`src/rtl/shift_reg_pkg.sv`:
```
// Shared encodings for the shift-register sequencer: operations, FSM states,
// direction constants and the latched command payload.
package shift_reg_pkg;

  localparam int unsigned DATA_W = 4;
  localparam int unsigned OP_W   = 2;

  typedef enum logic [OP_W-1:0] {
    OP_SHIFT  = 2'b00,
    OP_ROTATE = 2'b01,
    OP_LOAD   = 2'b10,
    OP_HOLD   = 2'b11
  } op_e;

  typedef enum logic [1:0] {
    ST_IDLE  = 2'd0,
    ST_RUN   = 2'd1,
    ST_CHECK = 2'd2
  } state_e;

  localparam logic DIR_LEFT  = 1'b0;
  localparam logic DIR_RIGHT = 1'b1;

  typedef struct packed {
    op_e               op;
    logic              dir;
    logic [DATA_W-1:0] d;
    logic              sin;
  } cmd_t;

endpackage

```
`src/rtl/shift_reg_model.sv`:
```
// Next-value function of the controlled 4-bit shift register, used to track
// the expected register contents.
module shift_reg_model
  import shift_reg_pkg::*;
(
  input  logic [DATA_W-1:0] exp_i,
  input  cmd_t              cmd_i,
  output logic [DATA_W-1:0] exp_nxt_c
);

  always_comb begin
    exp_nxt_c = exp_i;
    case (cmd_i.op)
      OP_SHIFT:  exp_nxt_c = (cmd_i.dir == DIR_RIGHT) ? {cmd_i.sin, exp_i[DATA_W-1:1]}
                                                      : {exp_i[DATA_W-2:0], cmd_i.sin};
      OP_ROTATE: exp_nxt_c = (cmd_i.dir == DIR_LEFT)  ? {exp_i[DATA_W-2:0], exp_i[DATA_W-1]}
                                                      : {exp_i[0], exp_i[DATA_W-1:1]};
      OP_LOAD:   exp_nxt_c = cmd_i.d;
      default:   exp_nxt_c = exp_i;
    endcase
  end

endmodule

```
`src/rtl/shift_reg_sequencer.sv`:
```
// Command sequencer driving a 4-bit shift register for N cycles per command.
// Optional result checking against an internal model: SHIFT_REG_SEQ_COMPARE_EN.
module shift_reg_sequencer
  import shift_reg_pkg::*;
#(
  parameter int unsigned CNT_W = 3
) (
  input  logic              CLK,
  input  logic              RESET_L,
  input  logic              CMD_VALID,
  output logic              CMD_READY,
  input  logic [OP_W-1:0]   CMD_OP,
  input  logic              CMD_DIR,
  input  logic [DATA_W-1:0] CMD_D,
  input  logic              CMD_SIN,
  input  logic [CNT_W-1:0]  CMD_COUNT,
  output logic              ENB,
  output logic              DIR,
  output logic [OP_W-1:0]   MODO,
  output logic [DATA_W-1:0] D,
  output logic              S_IN,
  input  logic [DATA_W-1:0] Q_IN,
  output logic              DONE,
  output logic              ERR,
  output logic [3:0]        ERR_CNT
);

  state_e           state_q, state_d;
  logic [CNT_W-1:0] cnt_q, cnt_d;
  cmd_t             cmd_q, cmd_d;
  logic             enb_q, enb_d;
  logic             done_q, done_d;
  logic             ready_q, ready_d;

  always_ff @(posedge CLK or negedge RESET_L) begin
    if (!RESET_L) begin
      state_q <= ST_IDLE;
      cnt_q   <= '0;
      cmd_q   <= '{op: OP_SHIFT, dir: DIR_LEFT, d: '0, sin: 1'b0};
      enb_q   <= 1'b0;
      done_q  <= 1'b0;
      ready_q <= 1'b1;
    end else begin
      state_q <= state_d;
      cnt_q   <= cnt_d;
      cmd_q   <= cmd_d;
      enb_q   <= enb_d;
      done_q  <= done_d;
      ready_q <= ready_d;
    end
  end

  // Outputs are computed from the next state so they line up with it after the edge.
  always_comb begin
    state_d = state_q;
    cnt_d   = cnt_q;
    cmd_d   = cmd_q;
    case (state_q)
      ST_IDLE: begin
        if (CMD_VALID && ready_q) begin
          cmd_d   = '{op: op_e'(CMD_OP), dir: CMD_DIR, d: CMD_D, sin: CMD_SIN};
          cnt_d   = (op_e'(CMD_OP) == OP_LOAD) ? CNT_W'(1) : CMD_COUNT;
          state_d = (cnt_d == '0) ? ST_CHECK : ST_RUN;
        end
      end
      ST_RUN: begin
        cnt_d = cnt_q - CNT_W'(1);
        if (cnt_q == CNT_W'(1)) state_d = ST_CHECK;
      end
      ST_CHECK: state_d = ST_IDLE;
      default:  state_d = ST_IDLE;
    endcase
    enb_d   = (state_d == ST_RUN) && (cmd_d.op != OP_HOLD);
    done_d  = (state_d == ST_CHECK);
    ready_d = (state_d == ST_IDLE);
  end

  assign CMD_READY = ready_q;
  assign ENB       = enb_q;
  assign DIR       = cmd_q.dir;
  assign MODO      = cmd_q.op;
  assign D         = cmd_q.d;
  assign S_IN      = cmd_q.sin;
  assign DONE      = done_q;

`ifdef SHIFT_REG_SEQ_COMPARE_EN
  logic [DATA_W-1:0] exp_q, exp_d, exp_nxt_c;
  logic              err_q, err_d;
  logic [3:0]        err_cnt_q, err_cnt_d;

  shift_reg_model u_model (
    .exp_i     (exp_q),
    .cmd_i     (cmd_q),
    .exp_nxt_c (exp_nxt_c)
  );

  always_ff @(posedge CLK or negedge RESET_L) begin
    if (!RESET_L) begin
      exp_q     <= '0;
      err_q     <= 1'b0;
      err_cnt_q <= '0;
    end else begin
      exp_q     <= exp_d;
      err_q     <= err_d;
      err_cnt_q <= err_cnt_d;
    end
  end

  // EXP advances on the same edges the register sees ENB; compare happens in CHECK.
  always_comb begin
    exp_d     = exp_q;
    err_d     = err_q;
    err_cnt_d = err_cnt_q;
    if (enb_q) exp_d = exp_nxt_c;
    if ((state_q == ST_CHECK) && (Q_IN != exp_q)) begin
      err_d = 1'b1;
      if (err_cnt_q != 4'hF) err_cnt_d = err_cnt_q + 4'd1;
    end
  end

  assign ERR     = err_q;
  assign ERR_CNT = err_cnt_q;
`else
  logic unused_q_in;
  assign unused_q_in = ^Q_IN;
  assign ERR     = 1'b0;
  assign ERR_CNT = 4'd0;
`endif

endmodule

```
`config.mk`:
```
export PLATFORM = ihp-sg13g2
export DESIGN_NAME = shift_reg_sequencer
export DESIGN_NICKNAME = d
export VERILOG_FILES = /design/src/rtl/shift_reg_pkg.sv /design/src/rtl/shift_reg_model.sv /design/src/rtl/shift_reg_sequencer.sv
export SDC_FILE = /design/constraint.sdc
export NUM_CORES = 1
export LEC_CHECK = 0
export BUFFER_PORTS_ARGS = -buffer_cell sg13g2_buf_4
export CAP_MARGIN = 30
export CORE_AREA = 20 20 83 86
export DETAILED_ROUTE_END_ITERATION = 7
export DIE_AREA = 0 0 103 106
export HOLD_SLACK_MARGIN = 0.02
export SKIP_CTS_REPAIR_TIMING = 1
export SYNTH_ARGS = -nofsm -noshare
export SYNTH_HDL_FRONTEND = slang
export SYNTH_SLANG_ARGS = --single-unit
export TNS_END_PERCENT = 50
```
`constraint.sdc`:
```
create_clock -name CLK -period 1.5 [get_ports CLK]
set_input_delay 0.075 -clock CLK [delete_from_list [all_inputs] [get_ports CLK]]
set_output_delay 0.075 -clock CLK [all_outputs]
set_load 0.03 [all_outputs]
```
# Yosys cells after proc, flatten, opt, wreduce, memory -nomap -nowiden

Index checks and enable logic that the tools add are counted.
Widths: inputs -> output; s select.

Output and inout port bits: 16
Input port bits: 18
Word-level logic and storage cells: 34
Register bits after elaboration: 16

Eq/ne operators: 7
Mux-type cells: 9
Add/subtract/negate cells: 1
Reduce and logical (&&, ||, !) cells: 8

Operators by type and width:

| operator            | count |
|---|---|
| $mux 8              | 2 |
| $mux 2              | 3 |
| $mux 3              | 2 |
| $pmux 3 s2          | 1 |
| $eq 2x1->1 const B  | 2 |
| $eq 2x2->1 const B  | 2 |
| $logic_not 2->1     | 2 |
| $ne 2x2->1 const B  | 2 |
| $pmux 2 s2          | 1 |
| $reduce_and 2->1    | 2 |
| $eq 3x1->1 const B  | 1 |
| $logic_not 3->1     | 1 |
| $sub 3x1->3 const B | 1 |
| $logic_and 1x1->1   | 2 |
| $reduce_bool 2->1   | 1 |

# Longest topological paths before layout

Gate-level depths: netlist of run 1.

Word-level depth: 8
Depth in mapped cells: 5
Depth with buffers taken out: 4

# Least setup slack after synthesis of run 1

OpenSTA, ideal clock, no wires.

Path kind: register -> register
From: register DONE (netlist name)
To: register cmd_q, in the netlist MODO[0]
Path buffers: 1
Data arrival time: 0.978 ns
Path slack: 0.399 ns
Clock period less this slack: 1.101 ns
Stages on the path, launching flop included: 4
Setup time: 0.123 ns
Path through: dfrbpq_1 -> nor4_2 -> buf_8 -> mux2_1

RTL lines:

| what                 | line                      | RTL |
|---|---|---|
| end signal, assigned | shift_reg_sequencer.sv:39 | `cmd_q <= '{op: OP_SHIFT, dir: DIR_LEFT, d: '0, sin: 1'b0};` |
| end signal, assigned | shift_reg_sequencer.sv:46 | `cmd_q <= cmd_d;` |
| end, declared        | shift_reg_sequencer.sv:30 | `cmd_t cmd_q, cmd_d;` |

==> results of run 1 <==
## power by group
group | switching (W) | total (W) | internal (W)
clock | 0.0000864 | 0.000154 | 0.0000677
sequential | 0.0000795 | 0.000893 | 0.000814
combinational | 0.000291 | 0.000611 | 0.000320
## flip-flops by register name, summed over array words and instances (netlist names)
register	cells
DONE	1
S_IN	1
MODO	2
CMD_READY	1
ENB	1
D	4
state_q	1
cnt_q	3
DIR	1
## through the flow
step / total power, W / util, % / setup WS, ns / instance area, um2 / hold slack [ns]
CTS: 0.00168 / 43.8 / 0.496 / 1650 / 0.0786
floorplan: 0.00128 / - / 0.399 / 1280 / 0.172
global route: 0.00174 / 43.8 / 0.433 / 1650 / 0.0759
global placement: 0.00151 / 42.4 / 0.530 / 1600 / 0.264
detailed placement: 0.00152 / 42.4 / 0.509 / 1600 / 0.274
finish: 0.00166 / 43.8 / 0.502 / 1650 / 0.0876
## final cells by class
cell class | instances | area (um2) | area share [%]
Sequential cell | 15 | 735 | 44.5
Tie cell | 5 | 36.3 | 2.20
Inverter | 2 | 12.7 | 0.769
Clock inverter | 1 | 5.44 | 0.330
Multi-Input combinational cell | 37 | 439 | 26.6
Clock buffer | 5 | 45.4 | 2.75
Timing Repair Buffer | 28 | 377 | 22.9
## layer usage
layer   up-vias  routed length, um  share of wire [%]
Metal1      275                  -                  -
Metal4        0                  7               0.31
Metal5        -                  0                  0
Metal2      220               1000                 44
Metal3        4               1280                 56
## kinds of logic after synthesis
group,count (synthesis),synth area share [%]
multiplexers,8,12.4
AO/OA/AOI/OAI,8,6.65
AND/OR/NAND/NOR,21,15.9
buffers and inverters,8,5.79
other,1,0.579
flip-flops,15,58.6
## final timing paths
path	depth (start not counted)	slack, ns	to
worst min-delay path	3	0.09	cnt_q[1]
worst max register to register	4	0.50	MODO[1]
worst min register to register	1	0.34	MODO[0]
min in group asynchronous	1	0.11	D[1]
worst max-delay path	4	0.50	MODO[1]
max in group asynchronous	2	1.11	state_q[0]
## placed cells by master, fill, tap and decap left out, drive strengths merged, types with 2 or more instances in the layout
| master | n |
|---|---|
| a21o | 2 |
| a21oi | 2 |
| a22oi | 2 |
| buf | 33 |
| dfrbpq | 15 |
| inv | 3 |
| mux2 | 8 |
| nand2 | 4 |
| nand2b | 6 |
| nor2b | 3 |
| nor3 | 3 |
| nor4 | 2 |
| o21ai | 2 |
| tielo | 5 |
## tightest hold or removal path: stages
cell     delay, ns
buf_4         0.06
nand2_1       0.03
a22oi_1       0.06
==> flow_summary.json, run 1 <==
{
  "fillCellCount": 229,
  "synth_most_common_cell": "dfrbpq_1",
  "clk_path_buf_depth": 2,
  "grt_pass1_vias": 532,
  "hold_start": "CMD_COUNT[1]",
  "cp_num_buf_inv": 2,
  "grt_overflow": 0,
  "p_leak_nw": 144,
  "hpwl_um": 1850,
  "row_count": 16,
  "crit_family": "buffers and inverters",
  "use_metal2_pct": 7.13,
  "route.detailed.drc": 0,
  "ant_nets": 0,
  "yosysUniqueCellTypes": 21,
  "finalNonFillerCells": 93,
  "report.final.slew_viol_count": 0,
  "drtIter0Drc": 21,
  "cpMaxStageDelayCell": "dfrbpq_1",
  "wl_per_cell_um": 24.6,
  "synth.cell_area_um2": 1250,
  "tap_cells": 0,
  "grt_max_degree": 9,
  "power.density_nw_per_um2": 1000,
  "io_pins": 34,
  "syn_avg_cell_area_um2": 20.6,
  "ir_drop_uv": 8010,
  "drive_above_1_share_pct": 39.8,
  "max_freq_ghz": 1.00,
  "drv_fanout": 0,
  "cp_slowest_stage_delay_ns": 0.21,
  "syn_inst": 61,
  "grt_usage_pct": 3.25,
  "cts_root_buffer": "buf_2",
  "yosys_most_used_dff": "dfrbpq_1",
  "hold_class": "primary input to flip-flop",
  "cp_data_required_time_ns": 1.57,
  "clk_pin_slew_ns": 0.05,
  "dieWidth_um": 103,
  "worstMarginPinSlew_ns": 0.239,
  "cp_common_cell": "buf_1",
  "cts.sinks": 15,
  "clkLatencyLatePin_ns": 0.18,
  "grt_util_metal4_pct": 0,
  "grt_pass1_wl_um": 3570,
  "firstDrtPassIters": 4,
  "finalClockSkew_ns": 0.00284,
  "synth.area.top_cells": "dfrbpq_1 (59%), mux2_2 (9.6%), nand2b_1 (4.3%)",
  "grtUsagemetal3_pct": 5.99,
  "die_h_um": 106,
  "outcome": "finished, final reports clean",
  "nets": 112,
  "synth_top_area_share_pct": 58.6,
  "ys_ff_latch": 15,
  "period_needed_ns": 0.998,
  "routabilityCongestion": 0.510,
  "yosysTopAreaCell": "dfrbpq_1",
  "finalSetupTns_ns": 0,
  "die_area_um2": 10900,
  "setup-violations-final": 0,
  "fin_crit_sh_pct": 66.6,
  "critPathLaunchType": "flip-flop",
  "vias": 499,
  "port_buffers": 24,
  "rsz0062_at_grt": "false",
  "worst_setup_path_end_kind": "flip-flop",
  "dp_cells": 87,
  "max_slew_margin_pct": 90.5,
  "antenna_cells": 0,
  "cp_max_fo": 8,
  "cts_buffers": 5,
  "cts_tree": "done",
  "routed_via_density": 5.37,
  "critical_path_class": "flip-flop to flip-flop",
  "core_area_um2": 3770,
  "busiest_layer": "Metal2",
  "cp.arrival_ns": 1.07,
  "routed_wl_um": 2280,
  "ys_seq_area_share_pct": 58.6,
  "cts.htree.levels": 2,
  "timing.rr.start": "DONE",
  "area_growth_pct": 31.7,
  "maxCapViolations": 0,
  "critPathLaunch": "DONE",
  "crit_chain": "nor4_2, buf_1, buf_1, mux2_1",
  "hold_viol_final": 0,
  "initial_core_util_pct": 33.2,
  "yosys_warnings": 1,
  "synth_commonest_cells": "dfrbpq_1 (15), mux2_2 (6), nand2b_1 (6)",
  "antenna_found_initial": 0
}
Power figures use the tool's default switching activity.
==> inputs of run 2 (changes only) <==
==> constraint.sdc (replaced) <==
create_clock -name CLK -period 0.9 [get_ports CLK]
set_input_delay 0.045 -clock CLK [delete_from_list [all_inputs] [get_ports CLK]]
set_output_delay 0.045 -clock CLK [all_outputs]
set_load 0.03 [all_outputs]
==> run 2 against run 1 <==
Effect of this change:
- global-route usage is 0.13 points higher
- critical path depth is 1 lower
- non-clock buffer count is 1 higher
- critical path type unchanged
==> flow_summary.json, run 2 (synthesized netlist as in run 1, its figures left out) <==
{
  "p_sw_w": 0.000787,
  "antenna_found_initial": 0,
  "pwr-share-seq_pct": 52.3,
  "cp_data_required_time_ns": 0.97,
  "finalNonFillerCells": 96,
  "p_int_w": 0.00207,
  "area_growth_pct": 35.9,
  "vias": 516,
  "port_buffers": 24,
  "hpwl_um": 1930,
  "cts_tree": "done",
  "antenna_cells": 0,
  "critical_path_class": "flip-flop to flip-flop",
  "max_freq_ghz": 1.19,
  "fin_ws_ns": 0.0591,
  "routabilityCongestion": 0.524,
  "cp.arrival_ns": 0.91,
  "routed_via_density": 5.38,
  "io_pins": 34,
  "hold_viol_final": 0,
  "initial_core_util_pct": 33.2,
  "drive_above_1_share_pct": 44.8,
  "row_count": 16,
  "grt_max_degree": 9,
  "clk_pin_slew_ns": 0.05,
  "maxCapViolations": 0,
  "mostFrequentLayoutCells": "buf_4 (25), dfrbpq_1 (13), buf_2 (7)",
  "grt_pass1_wl_um": 3780,
  "route.detailed.drc": 0,
  "max_slew_margin_pct": 89.8,
  "grt_overflow": 0,
  "worstMarginPinSlew_ns": 0.256,
  "drt-metal2-wl_um": 1160,
  "dieWidth_um": 103,
  "tap_cells": 0,
  "cts_buffers": 5,
  "routed_wl_um": 2430,
  "cp_max_fo": 6,
  "clkLatencyLatePin_ns": 0.19,
  "topRoutingLayerUsed": "Metal3",
  "pre_cts_slack_ns": 0.00625,
  "largest_register_ffs": 4,
  "cts.sinks": 15,
  "setup-violations-final": 0,
  "cts_root_buffer": "buf_2",
  "ant_nets": 0,
  "finalClockSkew_ns": 0.00822,
  "final_common_cell": "buf_4",
  "cts.htree.levels": 2,
  "nets": 113,
  "grt_usage_pct": 3.38,
  "pwr-share-comb_pct": 37.3,
  "clk_path_buf_depth": 2,
  "outcome": "finished, final reports clean",
  "die_h_um": 106,
  "critPathLaunchType": "flip-flop",
  "die_area_um2": 10900,
  "rsz0062_at_grt": "false",
  "grt_pass1_vias": 578,
  "clock_power_share_pct": 10.3,
  "hold_class": "primary input to flip-flop",
  "firstDrtPassIters": 3,
  "whs_ns": 0.0429,
  "wl_per_cell_um": 25.3,
  "p_leak_nw": 141,
  "power.density_nw_per_um2": 1680,
  "core_area_um2": 3770,
  "report.final.slew_viol_count": 0,
  "p_sw_share_pct": 27.5,
  "worst_setup_path_end_kind": "flip-flop",
  "dr_wl_metal3_um": 1270,
  "dr_wl_metal4_um": 0,
  "finalSetupTns_ns": 0,
  "dp_cells": 88,
  "drtIter0Drc": 25,
  "fin_crit_sh_pct": 93.4,
  "drv_fanout": 0,
  "ir_drop_uv": 8540,
  "period_needed_ns": 0.841
}
run 2: area by class of cell:
type / count / area (um2)
sequential: 15 / 738
inverter: 2 / 12.7
clock buffer: 7 / 59.9
fill: 230 / 2070
tie: 5 / 36.3
multi-input combinational: 37 / 439
clock inverter: 1 / 5.44
timing repair buffer: 29 / 412
run 2: path summary, 6_finish.rpt:
path	from	endpoint	slack, ns	cells past startpoint
max reg2reg	state_q[0]	D[0]	0.06	3
min	CMD_COUNT[1]	cnt_q[1]	0.04	3
max	state_q[0]	D[0]	0.06	3
min reg2reg	cnt_q[1]	cnt_q[1]	0.33	2
max in group asynchronous	RESET_L	cnt_q[2]	0.62	2
min in group asynchronous	RESET_L	D[2]	0.07	1
run 2: routing by layer:
layer	track usage [%]	vias up
Metal1	-	280
Metal4	0	0
Metal2	7.77	236
Metal3	5.99	0
Metal5	0	-
run 2: metrics by stage:
stage	total power, W	area, um2	utilization, %
global route	0.00300	1700	45.1
CTS	0.00285	1680	44.5
floorplan	0.00214	1280	-
global placement	0.00253	1610	42.8
finish	0.00286	1700	45.1
detailed placement	0.00255	1610	42.8
run 2: critical path, cell delays in order (launching register included):
cell and delay (ns):
dfrbpq_2 0.20, nor4_2 0.16, buf_2 0.17, mux2_2 0.20
run 2: power by group through the flow:
stage | Combinational, W | Sequential, W | Clock [W]
after floorplan | 0.000470 | 0.00167 | 0
after CTS | 0.00105 | 0.00150 | 0.000303
after detailed placement | 0.00104 | 0.00151 | 0
after global placement | 0.00104 | 0.00149 | 0
final | 0.00107 | 0.00150 | 0.000295
after global routing | 0.00115 | 0.00152 | 0.000326
==> inputs of run 3 (changes only) <==
--- a/config.mk
+++ b/config.mk
@@ -8,9 +8,11 @@
 export BUFFER_PORTS_ARGS = -buffer_cell sg13g2_buf_4
 export CAP_MARGIN = 30
 export CORE_AREA = 20 20 83 86
+export CTS_BUF_LIST = sg13g2_buf_16
 export DETAILED_ROUTE_END_ITERATION = 7
 export DIE_AREA = 0 0 103 106
 export HOLD_SLACK_MARGIN = 0.02
+export RECOVER_POWER = 50
 export SKIP_CTS_REPAIR_TIMING = 1
 export SYNTH_ARGS = -nofsm -noshare
 export SYNTH_HDL_FRONTEND = slang
==> run 3 against run 2 <==
Effect of this change:
- global-route usage about the same
- critical path depth up 2
- count of clock-buffer cells in the layout down 2
- non-clock buffer count unchanged
- combinational power down 7%
- critical path type unchanged
==> flow_summary.json, run 3 (synthesized netlist as in run 1, its figures left out) <==
{
  "mostFrequentLayoutCells": "buf_4 (19), dfrbpq_1 (13), buf_1 (8)",
  "io_pins": 34,
  "die_h_um": 106,
  "final_common_cell": "buf_4",
  "cts.sinks": 15,
  "firstDrtPassIters": 4,
  "critPathLaunchType": "flip-flop",
  "routabilityCongestion": 0.524,
  "period_needed_ns": 0.825,
  "worst_setup_path_end_kind": "flip-flop",
  "route.detailed.drc": 0,
  "cts.htree.levels": 2,
  "cts_root_buffer": "buf_16",
  "rsz0062_at_grt": "false",
  "max_freq_ghz": 1.21,
  "core_area_um2": 3770,
  "tap_cells": 0,
  "fin_crit_sh_pct": 91.7,
  "critical_path_class": "flip-flop to flip-flop",
  "cp_data_required_time_ns": 0.91,
  "whs_ns": 0.101,
  "fillCellCount": 219,
  "p_leak_nw": 137,
  "clkLatencyLatePin_ns": 0.13,
  "cts_buffers": 5,
  "grt_max_degree": 9,
  "power.density_nw_per_um2": 1940,
  "ant_nets": 0,
  "hold_class": "primary input to flip-flop",
  "clk_path_buf_depth": 2,
  "drive_above_1_share_pct": 37.5,
  "outcome": "finished, final reports clean",
  "regArea_um2": 738,
  "largest_register_ffs": 4,
  "crit_chain": "nor4_2, buf_4, buf_8, a22oi_1, nor2b_1",
  "setup-violations-final": 0,
  "drv_fanout": 0,
  "grt_usage_pct": 3.41,
  "hpwl_um": 1930,
  "grt_overflow": 0,
  "cts_tree": "done",
  "nets": 113,
  "cpMaxStageDelayCell": "dfrbpq_2",
  "routed_wl_um": 2420,
  "cp.arrival_ns": 0.84,
  "drtIter0Drc": 37,
  "grt_pass1_wl_um": 3780,
  "ir_drop_uv": 8880,
  "port_buffers": 24,
  "grt_pass1_vias": 573,
  "wl_per_cell_um": 25.2,
  "fin_util_pct": 48.7,
  "multiInputGateArea_um2": 439,
  "row_count": 16,
  "hold_viol_final": 0,
  "antenna_cells": 0,
  "die_area_um2": 10900,
  "cp_max_fo": 8,
  "clk_pin_slew_ns": 0.02,
  "maxCapViolations": 0,
  "antenna_found_initial": 0,
  "worstMarginPinSlew_ns": 0.248,
  "dieWidth_um": 103,
  "initial_core_util_pct": 33.2,
  "finalClockSkew_ns": 0.00139,
  "vias": 507,
  "report.final.slew_viol_count": 0,
  "cp_slowest_stage_delay_ns": 0.19,
  "max_slew_margin_pct": 90.1,
  "routed_via_density": 5.28,
  "area_growth_pct": 46.5
}
-- run 3: metrics by stage --
step                setup slack (ns)  cell area (um2)  power [W]  instances  setup TNS (ns)
floorplan                     -0.142             1280    0.00214         65           -1.21
detailed placement           0.00625             1610    0.00255         88               0
global route                  0.0108             1840    0.00371         96               0
global placement              0.0191             1610    0.00253         88               0
finish                        0.0748             1840    0.00356         96               0
CTS                         -0.00389             1860    0.00363         96        -0.00787
-- run 3: final timing paths --
| kind | startpoint | to | slack, ns | cells past startpoint |
|---|---|---|---|---|
| setup / recovery | state_q[0] | cnt_q[2] | 0.07 | 5 |
| hold / removal | CMD_COUNT[1] | cnt_q[1] | 0.10 | 3 |
| setup reg to reg | state_q[0] | cnt_q[2] | 0.07 | 5 |
| hold reg to reg | cnt_q[1] | cnt_q[1] | 0.32 | 2 |
| max in group asynchronous | RESET_L | state_q[0] | 0.35 | 2 |
| min in group asynchronous | RESET_L | D[2] | 0.27 | 1 |
-- run 3: power by group --
| group | total [W] | internal [W] | switching [W] |
|---|---|---|---|
| Clock | 0.00106 | 0.000816 | 0.000245 |
| Sequential | 0.00150 | 0.00137 | 0.000129 |
| Combinational | 0.00100 | 0.000504 | 0.000496 |
-- run 3: area by class of cell --
cell class,instances,share of cell area [%]
inverters,2,0.692
multi-input cells,37,23.9
clock buffers,5,12.4
clock inverters,3,0.889
tie cells,5,1.98
flip-flops and latches,15,40.2
repair buffers,29,20.0
-- run 3: layer usage --
layer / wire length [um] / track usage, % / up-vias
Metal5: 0 / 0 / -
Metal4: 5 / 0 / 0
Metal3: 1260 / 5.89 / 2
Metal2: 1160 / 8.05 / 223
Metal1: - / - / 282
-- run 3: critical path, delay by kind of cell (launching register included) --
kind	cells	cell delay [ns]
buffers and inverters	2	0.24
AND/OR/NAND/NOR	2	0.23
AO/OA/AOI/OAI	1	0.05
flip-flops	1	0.19
